**config.mk**
```make
export PLATFORM = ihp-sg13g2
export DESIGN_NAME = seg7_scan_mux
export DESIGN_NICKNAME = d
export VERILOG_FILES = /design/src/rtl/seg7_scan_mux_pkg.sv /design/src/rtl/seg7_scan_mux_tick.sv /design/src/rtl/seg7_scan_mux.sv
export SDC_FILE = /design/constraint.sdc
export NUM_CORES = 1
export LEC_CHECK = 0
export BUFFER_PORTS_ARGS = -buffer_cell sg13g2_buf_4
export CORE_AREA = 18 18 118 121
export CTS_BUF_LIST = sg13g2_buf_8
export DETAILED_ROUTE_END_ITERATION = 10
export DIE_AREA = 0 0 136 139
export GPL_TIMING_DRIVEN = 0
export PLACE_DENSITY = 0.88
export SLEW_MARGIN = 40
export SYNTH_ARGS = -nofsm -noshare
export SYNTH_HDL_FRONTEND = slang
export SYNTH_SLANG_ARGS = --single-unit
```
**constraint.sdc**
```tcl
create_clock -name clk -period 2.7 [get_ports clk]
set_input_delay 0.405 -clock clk [delete_from_list [all_inputs] [get_ports clk]]
set_output_delay 0.405 -clock clk [all_outputs]
set_load 0.005 [all_outputs]
```
**src/rtl/seg7_scan_mux_pkg.sv**
```systemverilog
// Shared types, constants and the hex-to-segment decoder for the 7-segment scan multiplexer.
package seg7_scan_pkg;

    localparam int         MAX_DIGITS = 8;
    localparam logic [6:0] SEG_BLANK  = 7'h00;

    typedef enum logic {
        BLANK = 1'b0,
        DRIVE = 1'b1
    } scan_phase_t;

    // Segment order is {g,f,e,d,c,b,a}; A..F shown as A b C d E F.
    function automatic logic [6:0] seg7_decode(input logic [3:0] val);
        logic [6:0] seg;
        case (val)
            4'h0: seg = 7'h3F;
            4'h1: seg = 7'h06;
            4'h2: seg = 7'h5B;
            4'h3: seg = 7'h4F;
            4'h4: seg = 7'h66;
            4'h5: seg = 7'h6D;
            4'h6: seg = 7'h7D;
            4'h7: seg = 7'h07;
            4'h8: seg = 7'h7F;
            4'h9: seg = 7'h6F;
            4'hA: seg = 7'h77;
            4'hB: seg = 7'h7C;
            4'hC: seg = 7'h39;
            4'hD: seg = 7'h5E;
            4'hE: seg = 7'h79;
            default: seg = 7'h71;
        endcase
        return seg;
    endfunction

endpackage

```
**src/rtl/seg7_scan_mux_tick.sv**
```systemverilog
// Slot prescaler and digit index for the scan multiplexer; flags slot and frame wraps
// combinationally in the last cycle of a slot / of the last digit's slot.
module scan_tick_gen
    import seg7_scan_pkg::*;
#(
    parameter int NUM_DIGITS   = 4,
    parameter int SCAN_DIV     = 10000,
    parameter int GHOST_CYCLES = 16
) (
    input  logic                                           clk,
    input  logic                                           rst_n,
    output logic [((NUM_DIGITS > 1) ? $clog2(NUM_DIGITS) : 1)-1:0] idx_o,
    output scan_phase_t                                    phase_o,
    output logic                                           slot_wrap_o,
    output logic                                           frame_wrap_o
);

    localparam int PSC_W = $clog2(SCAN_DIV);
    localparam int IDX_W = (NUM_DIGITS > 1) ? $clog2(NUM_DIGITS) : 1;

    logic [PSC_W-1:0] psc_q, psc_d;
    logic [IDX_W-1:0] idx_q, idx_d;
    logic             last_digit;

    always_comb begin
        slot_wrap_o  = (psc_q == PSC_W'(SCAN_DIV - 1));
        last_digit   = (idx_q == IDX_W'(NUM_DIGITS - 1));
        frame_wrap_o = slot_wrap_o && last_digit;
        phase_o      = (psc_q < PSC_W'(GHOST_CYCLES)) ? BLANK : DRIVE;
        idx_o        = idx_q;

        psc_d = psc_q + PSC_W'(1);
        idx_d = idx_q;
        if (slot_wrap_o) begin
            psc_d = '0;
            idx_d = last_digit ? '0 : idx_q + IDX_W'(1);
        end
    end

    always_ff @(posedge clk) begin
        if (!rst_n) begin
            psc_q <= '0;
            idx_q <= '0;
        end else begin
            psc_q <= psc_d;
            idx_q <= idx_d;
        end
    end

endmodule

```
**src/rtl/seg7_scan_mux.sv**
```systemverilog
// Time-multiplexed 7-segment driver with a double-buffered, frame-synchronous update port.
// Optional leading-zero blanking is enabled by defining SEG7_SCAN_LZB_EN.
module seg7_scan_mux
    import seg7_scan_pkg::*;
#(
    parameter int NUM_DIGITS   = 4,
    parameter int SCAN_DIV     = 10000,
    parameter int GHOST_CYCLES = 16
) (
    input  logic                    clk,
    input  logic                    rst_n,
    input  logic [4*NUM_DIGITS-1:0] upd_data,
    input  logic [NUM_DIGITS-1:0]   upd_dp,
    input  logic                    upd_valid,
    output logic                    upd_ready,
    output logic [6:0]              seg_out,
    output logic                    dp_out,
    output logic [NUM_DIGITS-1:0]   digit_en,
    output logic                    frame_start
);

    localparam int IDX_W = (NUM_DIGITS > 1) ? $clog2(NUM_DIGITS) : 1;

    if (NUM_DIGITS < 1 || NUM_DIGITS > MAX_DIGITS) begin : g_bad_num_digits
        $error("seg7_scan_mux: NUM_DIGITS out of range");
    end
    if (GHOST_CYCLES < 1 || SCAN_DIV <= GHOST_CYCLES) begin : g_bad_timing
        $error("seg7_scan_mux: need 1 <= GHOST_CYCLES < SCAN_DIV");
    end

    logic [IDX_W-1:0] idx;
    scan_phase_t      phase;
    logic             slot_wrap;
    logic             frame_wrap;

    scan_tick_gen #(
        .NUM_DIGITS  (NUM_DIGITS),
        .SCAN_DIV    (SCAN_DIV),
        .GHOST_CYCLES(GHOST_CYCLES)
    ) u_tick (
        .clk         (clk),
        .rst_n       (rst_n),
        .idx_o       (idx),
        .phase_o     (phase),
        .slot_wrap_o (slot_wrap),
        .frame_wrap_o(frame_wrap)
    );

    logic [4*NUM_DIGITS-1:0] disp_q, disp_d, shadow_q, shadow_d;
    logic [NUM_DIGITS-1:0]   dpm_q, dpm_d, shdp_q, shdp_d;
    logic                    pending_q, pending_d;
    logic                    wrap_seen_q, wrap_seen_d;
    logic [6:0]              seg_q, seg_d;
    logic                    dp_q, dp_d;
    logic [NUM_DIGITS-1:0]   en_q, en_d;
    logic                    fs_q, fs_d;

    logic                    accept;
    logic                    boundary;
    logic [3:0]              cur_digit;
    logic                    lz_blank;

    always_comb begin
        accept   = upd_valid && !pending_q;
        boundary = slot_wrap && frame_wrap;

        disp_d    = disp_q;
        dpm_d     = dpm_q;
        shadow_d  = shadow_q;
        shdp_d    = shdp_q;
        pending_d = pending_q;

        // Swap reads the shadow as it was before this edge; a same-edge accept only
        // refills the shadow (it can only happen when nothing was pending).
        if (boundary && pending_q) begin
            disp_d    = shadow_q;
            dpm_d     = shdp_q;
            pending_d = 1'b0;
        end
        if (accept) begin
            shadow_d  = upd_data;
            shdp_d    = upd_dp;
            pending_d = 1'b1;
        end

        cur_digit = 4'(disp_q >> {idx, 2'b00});

`ifdef SEG7_SCAN_LZB_EN
        // Blank digit i>0 when it and every more-significant digit are zero.
        lz_blank = (idx != '0);
        for (int j = 0; j < NUM_DIGITS; j++) begin
            if (j >= int'(idx) && disp_q[4*j +: 4] != 4'h0) begin
                lz_blank = 1'b0;
            end
        end
`else
        lz_blank = 1'b0;
`endif

        seg_d = SEG_BLANK;
        dp_d  = 1'b0;
        en_d  = '0;
        if (phase == DRIVE) begin
            en_d  = NUM_DIGITS'(1) << idx;
            dp_d  = dpm_q[idx];
            seg_d = lz_blank ? SEG_BLANK : seg7_decode(cur_digit);
        end

        wrap_seen_d = boundary;
        fs_d        = wrap_seen_q;
    end

    always_ff @(posedge clk) begin
        if (!rst_n) begin
            disp_q      <= '0;
            dpm_q       <= '0;
            shadow_q    <= '0;
            shdp_q      <= '0;
            pending_q   <= 1'b0;
            wrap_seen_q <= 1'b0;
            seg_q       <= SEG_BLANK;
            dp_q        <= 1'b0;
            en_q        <= '0;
            fs_q        <= 1'b0;
        end else begin
            disp_q      <= disp_d;
            dpm_q       <= dpm_d;
            shadow_q    <= shadow_d;
            shdp_q      <= shdp_d;
            pending_q   <= pending_d;
            wrap_seen_q <= wrap_seen_d;
            seg_q       <= seg_d;
            dp_q        <= dp_d;
            en_q        <= en_d;
            fs_q        <= fs_d;
        end
    end

    assign upd_ready   = !pending_q;
    assign seg_out     = seg_q;
    assign dp_out      = dp_q;
    assign digit_en    = en_q;
    assign frame_start = fs_q;

endmodule
```
-- Yosys cells after proc, flatten, opt, wreduce, memory -nomap -nowiden
Memories as Yosys holds them, arrays and structs flattened. A register that Yosys moved wholly into a read port is not among the register bits.
Cells that the tools add are included.
- register bits after elaboration: 64
- memory bits (read-only): 112
- input bits: 23
- output and inout port bits: 14
- word-level logic and storage cells: 34
- memories kept: 1
- memories (name ; words ; width ; read ports ; clocked after memory_dff ; write ports ; line ; source):
    (name not given) ; 16 ; 7 ; 1 ; 1 ; 0 ; seg7_scan_mux_pkg.sv:15 ; case (val)
- $add $sub $neg: 2
- order comparisons: 2
- eq/ne operators: 2
- shift-type cells: 2
- muxes and demuxes: 5
- bitwise operators: 1
- reductions and logical operators: 8
- operators by type and width (operator ; number):
    >> shifter 16 x 4 -> 4 bit ; 1
    adder 14 x 1 -> 14 bit (second input constant) ; 1
    equality test 14 bit (second input constant) ; 1
    less-than comparator 14 x 5 -> 1 bit (second input constant) ; 1
    logical AND 1 bit ; 4
    OR reduction 2 bit ; 2
    left shift 1 x 2 -> 4 bit (first input constant) ; 1
    less-than comparator 2 x 3 -> 1 bit (second input constant) ; 1
    two-way mux 1 bit ; 3
    adder 2 x 1 -> 2 bit (second input constant) ; 1
    binary-select mux 1 bit (select 2 bit) ; 1
    equality test 2 bit (second input constant) ; 1
    two-way mux 2 bit ; 1
    nonzero test 2 bit ; 1
    logical NOT 1 bit ; 1
    NOT 1 bit ; 1

-- Longest topological paths before layout
Gate-level depths: netlist of run 1.
- depth in word-level cells: 6
- gate-level depth with buffers: 7
- mapped depth without buffers: 4

-- Modules after synthesis
From an unflattened synthesis of run 1, not the netlist that was laid out.
- cell total of the unflattened synthesis: 286
- area, all modules: 6130.9 um^2
- by module, submodules not included (module ; instances ; cells an instance ; area each (um^2) ; seq. area each (um^2)):
    seg7_scan_mux ; 1 ; 203 ; 4634.0 ; 2694.4
    scan_tick_gen ; 1 ; 83 ; 1496.9 ; 783.8

-- Worst setup path before layout of run 1
No wires, ideal clock.
- kind: register to register
- start: register u_tick.idx_q[0], in the netlist u_tick.idx_o[0]
- end: register seg_q[1], in the netlist seg_out[1]
- library setup time: 0.138 ns
- data arrival time: 0.925 ns
- setup slack: 1.636 ns
- cell stages (with the launch flop): 6
- buffers on the path: 1
- cell sequence: dfrbpq_1 buf_16 mux4_1 and2_1 or2_1 a221oi_1
- word-level cells in the longest chain between the ends: 1
- RTL lines (item ; line ; source):
    start, declared ; seg7_scan_mux_tick.sv:22 ; logic [IDX_W-1:0] idx_q, idx_d;
    start signal, assigned ; seg7_scan_mux_tick.sv:46 ; idx_q <= idx_d;
    >> shifter 16 x 4 -> 4 bit ; seg7_scan_mux.sv:86 ; cur_digit = 4'(disp_q >> {idx, 2'b00});
    end, declared ; seg7_scan_mux.sv:53 ; logic [6:0] seg_q, seg_d;
Every way passes these cells.
A chain may end at the register's enable or synchronous reset.

-- Worst setup path in the final report of run 1
- start: register u_tick.idx_q[0], in the netlist u_tick.idx_o[0]
- end: register disp_q[14]
- word-level cells in the longest chain between the ends: 4
- RTL lines (item ; line ; source):
    equality test 2 bit ; seg7_scan_mux_tick.sv:27 ; last_digit = (idx_q == IDX_W'(NUM_DIGITS - 1));
    logical AND 1 bit ; seg7_scan_mux_tick.sv:28 ; frame_wrap_o = slot_wrap_o && last_digit;
    logical AND 1 bit ; seg7_scan_mux.sv:65 ; boundary = slot_wrap && frame_wrap;
    logical AND 1 bit ; seg7_scan_mux.sv:75 ; if (boundary && pending_q) begin
    end signal, assigned ; seg7_scan_mux.sv:126 ; disp_q <= disp_d;
    end, declared ; seg7_scan_mux.sv:49 ; logic [4*NUM_DIGITS-1:0] disp_q, disp_d, shadow_q, shadow_d;
Every way passes these cells.

==> flow_metrics.py, run 1 <==
metrics = {
    "logic_synthesis": {
        "synth_common_cells": "sg13g2_dfrbpq_1 (71), sg13g2_a21oi_1 (45), sg13g2_nand3_1 (29)",
        "netlist_instances": 334,
        "yosys-top-cells-area": "sg13g2_dfrbpq_1 (56%), sg13g2_a21oi_1 (6.5%), sg13g2_nand3_1 (4.2%)",
        "synthFlopType": "sg13g2_dfrbpq_1",
        "synth_seq_cells": 71,
        "yosysMostFrequentCell": "sg13g2_dfrbpq_1",
        "syn-cell-area_mm2": 0.00625,
        "synth_top_cell_area_share_pct": 55.6,
        "avgSynthCellArea_um2": 18.7,
        "ys_warn_count": 1,
        "synth.yosys.seq_area_share_pct": 55.6,
        "synth_largest_area_cell": "sg13g2_dfrbpq_1",
        "post_synth_num_cell_types": 28,
    },
    "critical_path": {
        "end_kind": "register",
        "critPathRequiredTime_ns": 2.79,
        "timing.rr.start": "u_tick.idx_o[0]$_SDFFE_PN0P_",
        "worstSetupStartpointType": "register",
        "crit_arrival_ns": 1.78,
        "timing.critical_path.fanout_max": 8,
        "startpoint": "u_tick.idx_o[0]$_SDFFE_PN0P_",
        "critical_path_class": "reg -> reg",
    },
    "sta": {
        "finalSetupTns_ns": 0,
        "rsz_0062_raised_after_global_routing": "false",
        "report.final.setup_viol": 0,
        "maxSlewViolCount": 0,
        "final_min_period_over_clock_period_pct": 62.6,
        "tightestPinTransition_ns": 0.282,
        "fanout_violations": 1,
        "slew-limit-headroom_pct": 88.8,
        "hold_violations": 0,
        "period_minus_slack_ns": 1.69,
        "max_freq_mhz": 592,
        "skew_ns": 0.00946,
    },
    "placed_design": {
        "detailed_place.area_mm2": 0.00745,
        "count_of_input_and_output_buffers": 35,
        "global_placer_s_final_weighted_congestion": 0.475,
        "dp_hpwl_mm": 8.03,
        "place_inst": 464,
    },
    "power": {
        "vdd_ir_max_v": 0.00268,
        "power_per_cell_area_mw_per_mm2": 289,
        "power.leakage_uw": 0.194,
    },
    "clock_network": {
        "cts_sinks": 71,
        "cts_tree": "built",
        "insertion_delay_ns": 0.23,
        "cts_root_buffer": "sg13g2_buf_8",
        "postCtsSetupRepairBufs": 0,
        "tritoncts.num_buffers": 17,
        "resized_gates_after_cts": 0,
        "cts.hold.buffers_added": 0,
        "cts.htree.levels": 4,
        "cts.clk_slew.worst_paths_ns": 0.03,
        "clock_path_buffers": 2,
    },
    "cells_and_area": {
        "post-route-cell-area_mm2": 0.00790,
        "num-fill-cells": 419,
        "layoutNonFillerInstCount": 490,
        "area.sequential_mm2": 0.00348,
        "multi_input_gate_area_in_the_final_layout_mm2": 0.00232,
        "antenna_cells": 0,
        "proportion_of_layout_cells_with_a_drive_suffix_above_1_pct": 13.7,
        "finish.net_count": 506,
        "areaGrowthSynthToFinish_pct": 26.3,
    },
    "global_routing": {
        "global_route.overflow_total": 0,
        "grtUsageTotal_pct": 7.99,
        "grt_antenna_before_repair": 0,
        "via_count_of_the_first_global_routing_pass": 2768,
        "grt_start_max_net_pins": 17,
        "grt_first_pass_wirelength_mm": 17.0,
    },
    "route": {
        "routed-via-count": 2758,
        "drc": 0,
        "drtIter0Drc": 182,
        "finalWirelength_mm": 10.2,
        "ant_nets": 0,
        "drt_pass1_iterations": 4,
        "vias_per_cell": 5.63,
        "routed_wire_length_per_instance_um": 20.8,
    },
    "min_path": {
        "hold_class": "reg -> reg",
        "worstHoldStart": "fs_d$_SDFF_PN0_",
    },
    "run_status": {
        "violations": "max-fanout violations",
        "status": "finished, violations left",
    },
    "floorplan": {
        "tapCellCount": 0,
        "die-height_um": 139,
        "die_extent_in_x_um": 136,
        "die-area_mm2": 0.0189,
        "io_pins": 37,
        "start_util_pct": 61.7,
        "core_mm2": 0.0101,
        "row_count": 27,
    },
    "flow_run": {
        "max-cap-violations": 0,
    },
}
## flip-flops by register name (all words and copies together) (netlist names)
name,count
digit_en,4
disp_q,16
dp_out,1
dpm_q,4
frame_start,1
fs_d,1
pending_q,1
seg_out,7
shadow_q,16
shdp_q,4
u_tick.idx_o,2
u_tick.psc_q,14
## cell families (layout without fill, tap and decap cells)
kind of cell / after synthesis / in the layout / share of synthesized area [%]
mux: 6 / 6 / 3.34
other cells: 1 / 71 / 0.116
simple gates: 132 / 132 / 18.9
buf+inv: 33 / 119 / 7.23
compound gates: 78 / 78 / 11.8
flops: 71 / 71 / 55.6
xor+xnor: 13 / 13 / 3.02
## area by class of cell
class,instances,area share [%]
Sequential cell,71,44.0
Multi-Input combinational cell,229,29.3
Timing Repair Buffer,60,8.73
Tie cell,71,6.52
Buffer,27,5.31
Clock buffer,17,5.08
Clock inverter,9,0.620
Inverter,6,0.413
## layer usage
metal	up-vias	track usage, %	routed length [µm]
Metal5	-	0	0
Metal4	0	0.242	374
Metal1	1465	-	-
Metal3	53	11.3	4100
Metal2	1240	21.4	5720
## cell usage in the layout (no fill, tap or decap)
| cell | count |
|---|---|
| sg13g2_mux2_1 | 1 |
| sg13g2_buf_4 | 38 |
| sg13g2_nor2b_1 | 5 |
| sg13g2_nor4_1 | 2 |
| sg13g2_and4_1 | 5 |
| sg13g2_nand4_1 | 7 |
| sg13g2_buf_2 | 3 |
| sg13g2_or2_1 | 2 |
| sg13g2_dfrbpq_1 | 71 |
| sg13g2_nand2b_1 | 26 |
| sg13g2_buf_8 | 22 |
| sg13g2_xor2_1 | 8 |
| sg13g2_nor3_1 | 7 |
| sg13g2_buf_16 | 3 |
| sg13g2_a221oi_1 | 5 |
| sg13g2_nand3b_1 | 2 |
| sg13g2_nand2_1 | 26 |
| sg13g2_and2_1 | 3 |
| sg13g2_o21ai_1 | 28 |
| sg13g2_nand3_1 | 29 |
| sg13g2_mux4_1 | 5 |
| sg13g2_nor4_2 | 1 |
| sg13g2_a21oi_1 | 45 |
| sg13g2_xnor2_1 | 5 |
| sg13g2_nor2_1 | 17 |
| sg13g2_buf_1 | 38 |
| sg13g2_inv_1 | 15 |
| sg13g2_tiehi | 71 |
## final timing paths
check	endpoint	slack, ns	depth (start not counted)
setup reg to reg	disp_q[14]$_SDFFE_PN0P_	1.01	8
hold reg to reg	frame_start$_SDFF_PN0_	0.26	1
setup / recovery	disp_q[14]$_SDFFE_PN0P_	1.01	8
hold / removal	frame_start$_SDFF_PN0_	0.26	1
## metrics by stage
stage | setup slack (ns) | utilization, % | hold slack (ns) | power, µW
floorplan | 1.64 | - | 0.249 | 1510
global placement | 1.53 | 71.7 | 0.253 | 1540
detailed placement | 1.05 | 73.5 | 0.264 | 1540
CTS | 1.02 | 77.9 | 0.273 | 2290
global route | 0.867 | 77.9 | 0.236 | 2350
finish | 1.01 | 77.9 | 0.262 | 2280
## critical path: stages, from the launching register on
cell and delay [ns]:
sg13g2_dfrbpq_1 0.21, sg13g2_buf_16 0.09, sg13g2_buf_1 0.24, sg13g2_inv_1 0.21
sg13g2_nor3_1 0.23, sg13g2_buf_2 0.16, sg13g2_buf_1 0.17, sg13g2_nand3_1 0.15
sg13g2_a21oi_1 0.09
## report_power, final
group	total [µW]	internal [µW]	switching (µW)
sequential	1460	1450	9.10
clock	753	467	286
combinational	74.1	34.8	39.3
total	2280	1950	334
Note: power is estimated with default switching activity, not from simulation.
==> inputs of run 2 (changes only) <==
--- a/config.mk
+++ b/config.mk
@@ -6,12 +6,12 @@
 export NUM_CORES = 1
 export LEC_CHECK = 0
 export BUFFER_PORTS_ARGS = -buffer_cell sg13g2_buf_4
-export CORE_AREA = 18 18 118 121
+export CORE_AREA = 18 18 122 125
 export CTS_BUF_LIST = sg13g2_buf_8
 export DETAILED_ROUTE_END_ITERATION = 10
-export DIE_AREA = 0 0 136 139
+export DIE_AREA = 0 0 140 143
 export GPL_TIMING_DRIVEN = 0
-export PLACE_DENSITY = 0.88
+export PLACE_DENSITY = 0.82
 export SLEW_MARGIN = 40
 export SYNTH_ARGS = -nofsm -noshare
 export SYNTH_HDL_FRONTEND = slang
==> constraint.sdc (replaced) <==
create_clock -name clk -period 1.8 [get_ports clk]
set_input_delay 0.27 -clock clk [delete_from_list [all_inputs] [get_ports clk]]
set_output_delay 0.27 -clock clk [all_outputs]
set_load 0.005 [all_outputs]
==> flow_metrics.py, run 2 (synthesized netlist as in run 1, its figures left out) <==
metrics = {
    "floorplan": {
        "tapCellCount": 0,
        "die-area_mm2": 0.0200,
        "die-height_um": 143,
        "io_pins": 37,
        "core_mm2": 0.0110,
        "start_util_pct": 57.0,
        "row_count": 28,
        "die_extent_in_x_um": 140,
    },
    "sta": {
        "max_freq_mhz": 632,
        "rsz_0062_raised_after_global_routing": "false",
        "report.final.setup_viol": 0,
        "period_minus_slack_ns": 1.58,
        "maxSlewViolCount": 0,
        "fanout_violations": 1,
        "final_min_period_over_clock_period_pct": 87.9,
        "tightestPinTransition_ns": 0.211,
        "hold_violations": 0,
        "finalSetupTns_ns": 0,
        "slew-limit-headroom_pct": 91.6,
        "skew_ns": 0.00310,
    },
    "critical_path": {
        "end_kind": "register",
        "timing.rr.start": "u_tick.psc_q[0]$_SDFF_PP0_",
        "critical_path.max_stage_delay_ns": 0.24,
        "crit-reg2reg-capture": "disp_q[1]$_SDFFE_PN0P_",
        "worstPathCellList": "and4_1 -> buf_8 -> buf_1 -> and4_1 -> buf_8 -> buf_16 -> buf_1 -> nand3_1 -> a21oi_1",
        "critical_path.top_delay_family": "buffers and inverters",
        "r2r_setup_slack_ns": 0.22,
        "r2r_cells": 9,
        "crit_arrival_ns": 1.67,
        "critPathRequiredTime_ns": 1.89,
        "worstSetupStartpointType": "register",
        "timing.critical_path.fanout_max": 8,
        "buf_inv_on_cp": 5,
        "startpoint": "u_tick.psc_q[0]$_SDFF_PP0_",
        "critical_path_class": "reg -> reg",
        "critical_path.slowest_cell": "sg13g2_dfrbpq_1",
    },
    "min_path": {
        "min_path_cells": 3,
        "hold_path_end": "shadow_q[0]$_SDFFE_PN0P_",
        "worstHoldStart": "upd_data[0]",
        "hold_class": "in -> reg",
    },
    "clock_network": {
        "tritoncts.num_buffers": 17,
        "cts.hold.buffers_added": 0,
        "cts.htree.levels": 4,
        "cts_sinks": 71,
        "cts_root_buffer": "sg13g2_buf_8",
        "clock_path_buffers": 2,
        "postCtsSetupRepairBufs": 0,
        "cts.clk_slew.worst_paths_ns": 0.03,
        "cts_tree": "built",
        "resized_gates_after_cts": 0,
        "insertion_delay_ns": 0.22,
    },
    "cells_and_area": {
        "final_core_util_pct": 72.0,
        "area.sequential_mm2": 0.00348,
        "biggestRegsByFlops": "disp_q (16), shadow_q (16), u_tick.psc_q (14)",
        "multi_input_gate_area_in_the_final_layout_mm2": 0.00232,
        "antenna_cells": 0,
        "num-fill-cells": 495,
        "finish.net_count": 506,
        "proportion_of_layout_cells_with_a_drive_suffix_above_1_pct": 13.9,
        "mostFrequentLayoutCells": "sg13g2_dfrbpq_1 (71), sg13g2_tiehi (71), sg13g2_a21oi_1 (45), sg13g2_buf_4 (38), sg13g2_buf_1 (37)",
        "areaGrowthSynthToFinish_pct": 26.4,
    },
    "global_routing": {
        "global_route.overflow_total": 0,
        "grt_start_max_net_pins": 17,
        "via_count_of_the_first_global_routing_pass": 2740,
        "grt_antenna_before_repair": 0,
        "grt_first_pass_wirelength_mm": 16.9,
        "grtUsageTotal_pct": 7.72,
    },
    "power": {
        "vdd_ir_max_v": 0.00370,
        "power.sequential.fraction_pct": 63.9,
        "clock_share_of_power_pct": 32.8,
        "power.leakage_uw": 0.243,
        "netSwitchingFraction_pct": 14.5,
        "power_per_cell_area_mw_per_mm2": 433,
        "internal-power_uw": 2930,
        "share_comb_of_total_power_pct": 3.3,
        "net-switching-power_uw": 495,
        "fin_total_pwr_uw": 3420,
    },
    "flow_run": {
        "max-cap-violations": 0,
    },
    "route": {
        "drc": 0,
        "vias_per_cell": 5.65,
        "drtIter0Drc": 219,
        "metal4RoutedLength_um": 367,
        "metal3WireLength_mm": 4.14,
        "drt_pass1_iterations": 4,
        "routed_wire_length_per_instance_um": 21.3,
        "finalWirelength_mm": 10.5,
        "ant_nets": 0,
        "routedLengthmetal2_mm": 5.95,
        "routed-via-count": 2768,
    },
    "placed_design": {
        "count_of_input_and_output_buffers": 35,
        "dp_hpwl_mm": 8.29,
        "global_placer_s_final_weighted_congestion": 0.484,
    },
    "run_status": {
        "status": "finished, violations left",
        "violations": "max-fanout violations",
    },
}
-- run 2: changes by cell type in the layout (fill, tap and decap cells not counted) --
cell          before  now
sg13g2_buf_1      38   37
sg13g2_buf_2       3    4
-- run 2: layout make-up --
cell class	instances	share of cell area, %
Inverter	6	0.413
Timing Repair Buffer	60	8.75
Buffer	27	5.30
Clock buffer	17	5.07
Tie cell	71	6.52
Sequential cell	71	44.0
Clock inverter	9	0.620
Multi-Input combinational cell	229	29.3
-- run 2: worst max path at each step --
stage                                        end  slack [ns]  cells after the start
final                     disp_q[1]$_SDFFE_PN0P_        0.22                      9
after global placement    disp_q[5]$_SDFFE_PN0P_        0.64                      7
after global routing      disp_q[1]$_SDFFE_PN0P_        0.07                      9
after detailed placement  disp_q[1]$_SDFFE_PN0P_        0.18                      8
after CTS                 disp_q[1]$_SDFFE_PN0P_        0.17                      8
after floorplan            seg_out[1]$_SDFF_PP0_        0.74                      5
-- run 2: power by group through the flow --
stage          combinational (µW)  clock (µW)  sequential, µW
2_1_floorplan                63.0           0            2200
3_3_place_gp                 99.5           0            2200
3_5_place_dp                  108           0            2200
4_1_cts                       109        1140            2190
5_1_grt                       125        1200            2190
6_report                      111        1120            2190
-- run 2: per-layer routing --
layer	share of wire (%)	vias to the layer above	global-route usage (%)
Metal1	-	1461	-
Metal2	57	1243	22.0
Metal3	40	64	10.5
Metal4	3.5	0	0
Metal5	0	-	0
-- run 2: metrics by stage --
step | std cells | setup slack (ns) | cell area, µm² | hold WS [ns]
2_1_floorplan | 404 | 0.736 | 6760 | 0.249
3_3_place_gp | 439 | 0.641 | 7270 | 0.252
3_5_place_dp | 464 | 0.179 | 7450 | 0.265
4_1_cts | 490 | 0.173 | 7900 | 0.201
5_1_grt | 490 | 0.0663 | 7900 | 0.197
6_report | 490 | 0.217 | 7900 | 0.214
-- run 2: worst register-to-register path: stages (launching register included) --
cell and delay (ns):
sg13g2_dfrbpq_1 0.24, sg13g2_and4_1 0.18, sg13g2_buf_8 0.08, sg13g2_buf_1 0.15, sg13g2_and4_1 0.23, sg13g2_buf_8 0.11, sg13g2_buf_16 0.07, sg13g2_buf_1 0.15
sg13g2_nand3_1 0.12, sg13g2_a21oi_1 0.11
